**src/rtl/load_pkg.sv**
```systemverilog
// Shared definitions for the load read path: size codes, FSM state encoding
// and the alignment rule used by both the FSM and its consumers.
package load_pkg;

    localparam int WAIT_W = 4;

    localparam logic [1:0] SZ_BYTE  = 2'd0;
    localparam logic [1:0] SZ_HALF  = 2'd1;
    localparam logic [1:0] SZ_WORD  = 2'd2;
    localparam logic [1:0] SZ_DWORD = 2'd3;

    typedef logic [1:0] state_t;

    localparam state_t ST_IDLE   = 2'd0;
    localparam state_t ST_ACCESS = 2'd1;
    localparam state_t ST_DONE   = 2'd2;

    // A dword is only reachable on a 64-bit bus; offsets are zero-padded to 3 bits.
    function automatic logic is_misaligned(input logic [2:0] offs,
                                           input logic [1:0] size,
                                           input logic       wide);
        logic mis;
        case (size)
            SZ_BYTE: mis = 1'b0;
            SZ_HALF: mis = offs[0];
            SZ_WORD: mis = (offs[1:0] != 2'd0);
            default: mis = (offs != 3'd0) || !wide;
        endcase
        return mis;
    endfunction

endpackage

```
**src/rtl/load_extract.sv**
```systemverilog
// Byte-lane select and sign/zero extension of a loaded field (little-endian).
module load_extract
    import load_pkg::*;
#(
    parameter int DATA_W = 32,
    parameter int OFFS_W = $clog2(DATA_W / 8)
) (
    input  logic [DATA_W-1:0] data,
    input  logic [OFFS_W-1:0] offs,
    input  logic [1:0]        size,
    input  logic              sign_ext,
    output logic [DATA_W-1:0] result
);

    logic [DATA_W-1:0] shifted;
    logic [DATA_W-1:0] mask;
    logic [DATA_W-1:0] top;
    logic              msb;

    // The field MSB is found through the top bit of the mask, so a full-width
    // mask leaves ~mask empty and sign_ext has no effect.
    always_comb begin
        shifted = data >> {offs, 3'b000};
        case (size)
            SZ_BYTE: mask = DATA_W'(8'hFF);
            SZ_HALF: mask = DATA_W'(16'hFFFF);
            SZ_WORD: mask = DATA_W'(32'hFFFF_FFFF);
            default: mask = '1;
        endcase
        top    = mask & ~(mask >> 1);
        msb    = |(shifted & top);
        result = (shifted & mask) | ((sign_ext && msb) ? ~mask : '0);
    end

endmodule

```
**src/rtl/load_read_unit.sv**
```systemverilog
// Load read unit: accepts a load, strobes memory for WAIT_STATES+1 cycles,
// captures the data and returns the extracted, extended field with a valid pulse.
module load_read_unit
    import load_pkg::*;
#(
    parameter int DATA_W      = 32,
    parameter int WAIT_STATES = 1,
    parameter int OFFS_W      = $clog2(DATA_W / 8)
) (
    input  logic              clk,
    input  logic              reset,
    input  logic              MemRead,
    input  logic [OFFS_W-1:0] addr_lo,
    input  logic [1:0]        size,
    input  logic              sign_ext,
    input  logic [DATA_W-1:0] mem_rdata,
    output logic              mem_re,
    output logic [DATA_W-1:0] ReadData,
    output logic              read_valid,
    output logic              misaligned,
    output logic              busy
);

    state_t              state;
    logic [WAIT_W-1:0]   wait_cnt;
    logic [OFFS_W-1:0]   offs_q;
    logic [1:0]          size_q;
    logic                sign_q;
    logic [DATA_W-1:0]   data_q;
    logic [DATA_W-1:0]   rdata_q;
    logic                valid_q;
    logic                misal_q;
    logic [DATA_W-1:0]   ext_data;
    logic                req_mis;
    logic                done_mis;

    assign req_mis  = is_misaligned(3'(addr_lo), size, DATA_W == 64);
    assign done_mis = is_misaligned(3'(offs_q), size_q, DATA_W == 64);

    load_extract #(
        .DATA_W (DATA_W),
        .OFFS_W (OFFS_W)
    ) u_extract (
        .data     (data_q),
        .offs     (offs_q),
        .size     (size_q),
        .sign_ext (sign_q),
        .result   (ext_data)
    );

    always_ff @(posedge clk) begin
        if (reset) begin
            state    <= ST_IDLE;
            wait_cnt <= '0;
            offs_q   <= '0;
            size_q   <= '0;
            sign_q   <= 1'b0;
            data_q   <= '0;
            rdata_q  <= '0;
            valid_q  <= 1'b0;
            misal_q  <= 1'b0;
        end else begin
            valid_q <= 1'b0;
            misal_q <= 1'b0;
            rdata_q <= '0;
            case (state)
                ST_IDLE: begin
                    if (MemRead) begin
                        offs_q   <= addr_lo;
                        size_q   <= size;
                        sign_q   <= sign_ext;
                        wait_cnt <= WAIT_W'(WAIT_STATES);
                        state    <= req_mis ? ST_DONE : ST_ACCESS;
                    end
                end
                ST_ACCESS: begin
                    if (wait_cnt == '0) begin
                        data_q <= mem_rdata;
                        state  <= ST_DONE;
                    end else begin
                        wait_cnt <= wait_cnt - 1'b1;
                    end
                end
                ST_DONE: begin
                    // Result is registered here, so the pulse lands in the following IDLE cycle.
                    valid_q <= 1'b1;
                    misal_q <= done_mis;
                    rdata_q <= done_mis ? '0 : ext_data;
                    state   <= ST_IDLE;
                end
                default: state <= ST_IDLE;
            endcase
        end
    end

    assign mem_re     = !reset && (state == ST_ACCESS);
    assign busy       = !reset && (state != ST_IDLE);
    assign read_valid = !reset && valid_q;
    assign misaligned = !reset && misal_q;
    assign ReadData   = reset ? '0 : rdata_q;

endmodule
```
**config.mk**
```make
export PLATFORM = ihp-sg13g2
export DESIGN_NAME = load_read_unit
export DESIGN_NICKNAME = d
export VERILOG_FILES = /design/src/rtl/load_pkg.sv /design/src/rtl/load_extract.sv /design/src/rtl/load_read_unit.sv
export SDC_FILE = /design/constraint.sdc
export NUM_CORES = 1
export LEC_CHECK = 0
export BUFFER_PORTS_ARGS = -buffer_cell sg13g2_buf_2
export CAP_MARGIN = 20
export CORE_UTILIZATION = 51
export DETAILED_ROUTE_END_ITERATION = 7
export PLACE_DENSITY = 0.78
export SLEW_MARGIN = 10
export SYNTH_ARGS = -nofsm -noshare
export SYNTH_HDL_FRONTEND = slang
export SYNTH_HIERARCHICAL = 1
export SYNTH_SLANG_ARGS = --single-unit
export TNS_END_PERCENT = 20
```
**constraint.sdc**
```tcl
create_clock -name clk -period 1.3 [get_ports clk]
set_clock_uncertainty 0.2 [all_clocks]
set_input_delay 0.195 -clock clk [delete_from_list [all_inputs] [get_ports clk]]
set_output_delay 0.195 -clock clk [all_outputs]
set_load 0.05 [all_outputs]
```
==> impl_metrics.tcl, run 1 <==
set metrics [dict create \
    cts_root_buf "buf_4" \
    timing_hold_violations_final 0 \
    yosysSeqAreaShare_pct 49.1 \
    clkLatencyLatePin_ps 340 \
    totalWireLength_um 16300 \
    die_height_um 158 \
    peakVddDrop_uv 12700 \
    vias 4215 \
    reg2reg_depth 6 \
    routabilityCongestion 0.527 \
    status "finished, violations left" \
    rsz0062_at_grt "true" \
    start_util_pct 51.9 \
    holdWs_ps 18.7 \
    worst_slack_ps -6.81 \
    post-synth-top-count-cell "dfrbpq_1" \
    ys_types 29 \
    cts_htree_levels 4 \
    drcViolationCount 0 \
    wire_per_inst_um 21.7 \
    period_share_pct 101 \
    worstPathArrival_ps 910 \
    detail_route.first_pass.iterations 5 \
    worstMarginPinSlew_ps 219 \
    synthCells 481 \
    critPathMaxFanout 4 \
    synth_commonest_cells "77 x dfrbpq_1, 71 x o21ai_1, 48 x a21oi_1, 43 x nor2b_1" \
    final_cells 751 \
    cp.required_ps 900 \
    synth_top_cell_by_area "dfrbpq_1" \
    r2r-end "rdata_q[18]" \
    drt-initial-drc-count 319 \
    synth.area.top_cells "dfrbpq_1 49%, o21ai_1 8.4%, a21oi_1 5.7%" \
    final_layout_size_suffix_gt1_share_pct 19.6 \
    final_util_pct 70.5 \
    r2r_slack_ps 10 \
    ys_ff_latch 77 \
    final_max_slew_viol_count 0 \
    hp-class "input pin to register" \
    avgSynthCellArea_um2 16.0 \
    clk_pin_slew_ps 30 \
    fp.coreArea_um2 14800 \
    drv_fanout 1 \
    violations "max-fanout violations, negative setup slack" \
    max_cap_violations 0 \
    fin_crit_ps 1310 \
    syn_area_um2 7680 \
    regArea_um2 3780 \
    cts_buffer_depth 2 \
    tritoncts "built" \
    endpoint_kind "primary output" \
    clock-sinks 77 \
    viasPerCell 5.61 \
    pwr_density_cell_nw_per_um2 537 \
    start_kind "register" \
    dieArea_um2 24900 \
    multi_input_area_um2 3180 \
    detailed_place_hpwl_um 11900 \
    p_leak_nw 347 \
    io_buffers 75 \
    grt_usage_pct 8.85 \
    num_rows 32 \
    synth_top_area_share_pct 49.1 \
    numCtsBuffers 17 \
    max_freq_ghz 0.765 \
    die_w_um 158 \
    grt_remaining_overflow 0 \
    grt_pass1_wl_um 25200 \
    min_to "data_q[1]" \
    fillers 684 \
    ios 76 \
    n_tap_cell 0 \
    fin_nets 778 \
    antenna_found_initial 0 \
    placedCellCount 670 \
    setup_viol 1 \
    crit_type "register to primary output" \
    hold_depth 3 \
    rr_startpoint "offs_q[0]" \
    maxSlewHeadroom_pct 91.3 \
    synth_top_flop_cell "dfrbpq_1" \
    grt_pass1_vias 3984 \
    ant_nets 0 \
    antennaDiodeCount 0 \
    grt_max_degree 17 \
    worstHoldStart "reset" \
    area_delta_synth_final_pct 35.8 \
    ys_warn_count 4 \
]
-- cells in the final DEF (no fill, tap or decap), types with 3 or more instances in the layout --
cell / count
a21o_1: 3
a21oi_1: 47
a221oi_1: 4
a22oi_1: 8
buf_1: 70
buf_2: 93
buf_4: 8
buf_8: 26
dfrbpq_1: 71
dfrbpq_2: 6
dlygate4sd3_1: 38
inv_1: 39
mux2_1: 19
nand2_1: 25
nand3_1: 38
nor2_1: 5
nor2_2: 6
nor2b_1: 43
nor3_1: 35
nor3_2: 3
o21ai_1: 71
tiehi: 77
-- stage by stage --
| stage | setup TNS [ps] | instance area [um^2] | power (W) | setup slack (ps) |
|---|---|---|---|---|
| after floorplan | 0 | 8240 | 0.00370 | 15.8 |
| after global placement | -228 | 9090 | 0.00381 | -31.9 |
| after detailed placement | -933 | 9090 | 0.00383 | -74.3 |
| after CTS | -23.7 | 10300 | 0.00559 | -23.7 |
| after global routing | -519 | 10400 | 0.00578 | -62.4 |
| final | -6.81 | 10400 | 0.00560 | -6.81 |
-- final cells by class --
cell class | count | area share (%)
clock buffers | 29 | 4.59
clock inverters | 3 | 0.156
inverters | 36 | 1.88
multi-input cells | 323 | 30.5
flip-flops and latches | 77 | 36.3
tie cells | 77 | 5.36
repair buffers | 206 | 21.3
-- sequential cells by signal (all words and copies together) (netlist names) --
name / flops
rdata_q: 32
data_q: 32
offs_q: 2
sign_q: 1
misal_q: 1
wait_cnt: 4
state: 2
valid_q: 1
size_q: 2
-- how the worst max path moves through the flow --
| stage | startpoint | end | slack, ps | depth (start not counted) |
|---|---|---|---|---|
| after global routing | state[1] | mem_re | -60 | 4 |
| after global placement | size_q[0] | rdata_q[16] | -30 | 7 |
| after floorplan | size_q[1] | rdata_q[21] | 20 | 8 |
| final | state[1] | mem_re | -7 | 4 |
| after CTS | state[1] | mem_re | -20 | 4 |
| after detailed placement | offs_q[0] | rdata_q[16] | -70 | 7 |
-- report_power, final --
group | switching [W] | internal [W]
registers | 0.0000384 | 0.00328
clock network | 0.000638 | 0.00104
logic | 0.000322 | 0.000286
-- cell families after synthesis --
family | count (synthesis) | share of synthesized area [%]
compound gates | 134 | 16.4
mux | 19 | 4.49
flops | 77 | 49.1
simple gates | 170 | 19.8
buf+inv | 80 | 10.1
other cells | 1 | 0.0945
-- routing by layer --
metal / share of wire (%) / vias to the layer above / wire length [um] / track usage, %
Metal3: 40 / 169 / 6580 / 12.8
Metal5: 0 / - / 0 / 0
Metal2: 55 / 1886 / 8920 / 23.5
Metal4: 5.0 / 0 / 820 / 0.405
Metal1: - / 2160 / - / -
-- worst max-delay path, stage by stage (launching register included) --
cell and delay, ps:
dfrbpq_2 210, nand2b_2 130, buf_8 80, nor2_2 60, buf_8 100
-- what timing repair did --
item	4_1_cts	5_1_grt
setup buffers	3	8
hold buffers	38	0
resized for setup	15	19
endpoints found under the setup margin	30	38
pin swaps	2	25
hold endpoints to repair	39	0
No activity file was read; power rests on OpenSTA's default activity.
==> run 2: changes to the inputs <==
HOLD_SLACK_MARGIN = 0.12   (was default)
==> run 2 against run 1 <==
Against the previous run:
- the run still ends with max-fanout violations, negative setup slack unresolved
- first-iteration DRC count is 1.3% higher
- critical endpoint unchanged
- highest routed layer unchanged
- critical path depth stayed put
- critical path type unchanged
- clock power hardly changed
- die area stayed put
- largest power group unchanged
- sequential power hardly changed
- fmax is 1.0% lower
- largest cell class unchanged
==> impl_metrics.tcl, run 2 (synthesis gave the netlist of run 1 again) <==
set metrics [dict create \
    status "finished, violations left" \
    violations "max-fanout violations, negative setup slack" \
    ios 76 \
    die_w_um 158 \
    path_cells "nand2b_1, buf_4, nor2_2, buf_8" \
    n_tap_cell 0 \
    hp-class "register to register" \
    grt_pass1_vias 4120 \
    worst_slack_ps -20.7 \
    final_layout_size_suffix_gt1_share_pct 19.5 \
    fin_crit_ps 1320 \
    regArea_um2 3780 \
    totalWireLength_um 17300 \
    num_rows 32 \
    critPathMaxFanout 6 \
    final_cell_mix "93 x buf_2, 77 x tiehi, 71 x o21ai_1, 71 x dfrbpq_1, 68 x buf_1" \
    grt_pass1_wl_um 26700 \
    multi_input_area_um2 3190 \
    crit_path_max_incr_delay_ps 210 \
    wire_per_inst_um 22.6 \
    final_common_cell "buf_2" \
    cts_root_buf "buf_4" \
    p_total_w 0.00564 \
    dieArea_um2 24900 \
    final_util_pct 72.1 \
    timing_hold_violations_final 0 \
    peakVddDrop_uv 12700 \
    setup_viol 6 \
    period_share_pct 102 \
    metal3WireLength_um 6820 \
    detailed_place_hpwl_um 11900 \
    antennaDiodeCount 0 \
    fillers 660 \
    endpoint_kind "primary output" \
    maxSlewHeadroom_pct 91.3 \
    vias 4350 \
    grt_remaining_overflow 0 \
    start_kind "register" \
    die_height_um 158 \
    fp.coreArea_um2 14800 \
    clk_pin_slew_ps 30 \
    drcViolationCount 0 \
    setup_tns_ps -38.6 \
    crit_type "register to primary output" \
    detail_route.first_pass.iterations 5 \
    critical_path.top_delay_family "flip-flops" \
    grt_usage_pct 9.40 \
    antenna_found_initial 0 \
    wl_metal4_um 1260 \
    cts_htree_levels 4 \
    final_max_slew_viol_count 0 \
    holdWs_ps 122 \
    rsz0062_at_grt "true" \
    ant_nets 0 \
    numCtsBuffers 17 \
    drv_fanout 1 \
    largest_registers "data_q: 32 flops, rdata_q: 32 flops, wait_cnt: 4 flops" \
    crit_path_top_delay_cell "dfrbpq_2" \
    drt-initial-drc-count 323 \
    max_freq_ghz 0.757 \
    cp_num_buf_inv 2 \
    start_util_pct 51.9 \
    max_cap_violations 0 \
    cts_buffer_depth 2 \
    pwr_density_cell_nw_per_um2 528 \
    cp.required_ps 900 \
    area_delta_synth_final_pct 39.0 \
    worstPathArrival_ps 930 \
    io_buffers 75 \
    tritoncts "built" \
    clock-sinks 77 \
    routabilityCongestion 0.527 \
    clkLatencyLatePin_ps 340 \
    grt_max_degree 17 \
    fin_nets 793 \
    p_leak_nw 338 \
    wl_metal2_um 9210 \
    viasPerCell 5.68 \
    worstMarginPinSlew_ps 218 \
]
[run 2: power breakdown]
group / switching [W] / total, W / internal (W)
sequential: 0.0000393 / 0.00332 / 0.00328
combinational: 0.000334 / 0.000644 / 0.000309
clock: 0.000637 / 0.00167 / 0.00104
total: 0.00101 / 0.00564 / 0.00463
[run 2: tightest hold or removal path, cell delays in order, from the launching register on]
cell      delay (ps)
dfrbpq_1         190
o21ai_1           50
a21oi_1           50
[run 2: worst paths after layout]
kind | startpoint | end | slack (ps) | cells past startpoint
max | state[1] | mem_re | -20 | 4
min | data_q[7] | data_q[7] | 120 | 2
max reg2reg | state[1] | data_q[14] | 0 | 7
min reg2reg | data_q[7] | data_q[7] | 120 | 2
[run 2: layout make-up]
type                            count  share of cell area [%]
Clock buffer                       29                    4.48
Inverter                           36                    1.83
Clock inverter                      3                   0.153
Tie cell                           77                    5.23
Timing Repair Buffer              221                    23.1
Sequential cell                    77                    35.4
Multi-Input combinational cell    323                    29.8
[run 2: metal layers]
metal | track usage, % | part of all wire, % | up-vias
Metal3 | 13.0 | 39 | 204
Metal1 | - | - | 2201
Metal4 | 0.460 | 7.3 | 0
Metal5 | 0 | 0 | -
Metal2 | 25.6 | 53 | 1945
[run 2: per-stage QoR]
stage	setup WS (ps)	std cells	cell area [um^2]
after floorplan	15.8	557	8240
after global placement	-31.9	670	9090
after detailed placement	-74.3	670	9090
after CTS	-23.7	761	10600
after global routing	-71.0	766	10700
final	-20.7	766	10700
[run 2: repair_timing]
action                                  CTS  global route
pin swaps                                 2            23
endpoints found under the hold margin    43             3
endpoints found under the setup margin   30            44
gates resized for setup                  15            22
setup buffers                             3             7
hold buffers                             56             1
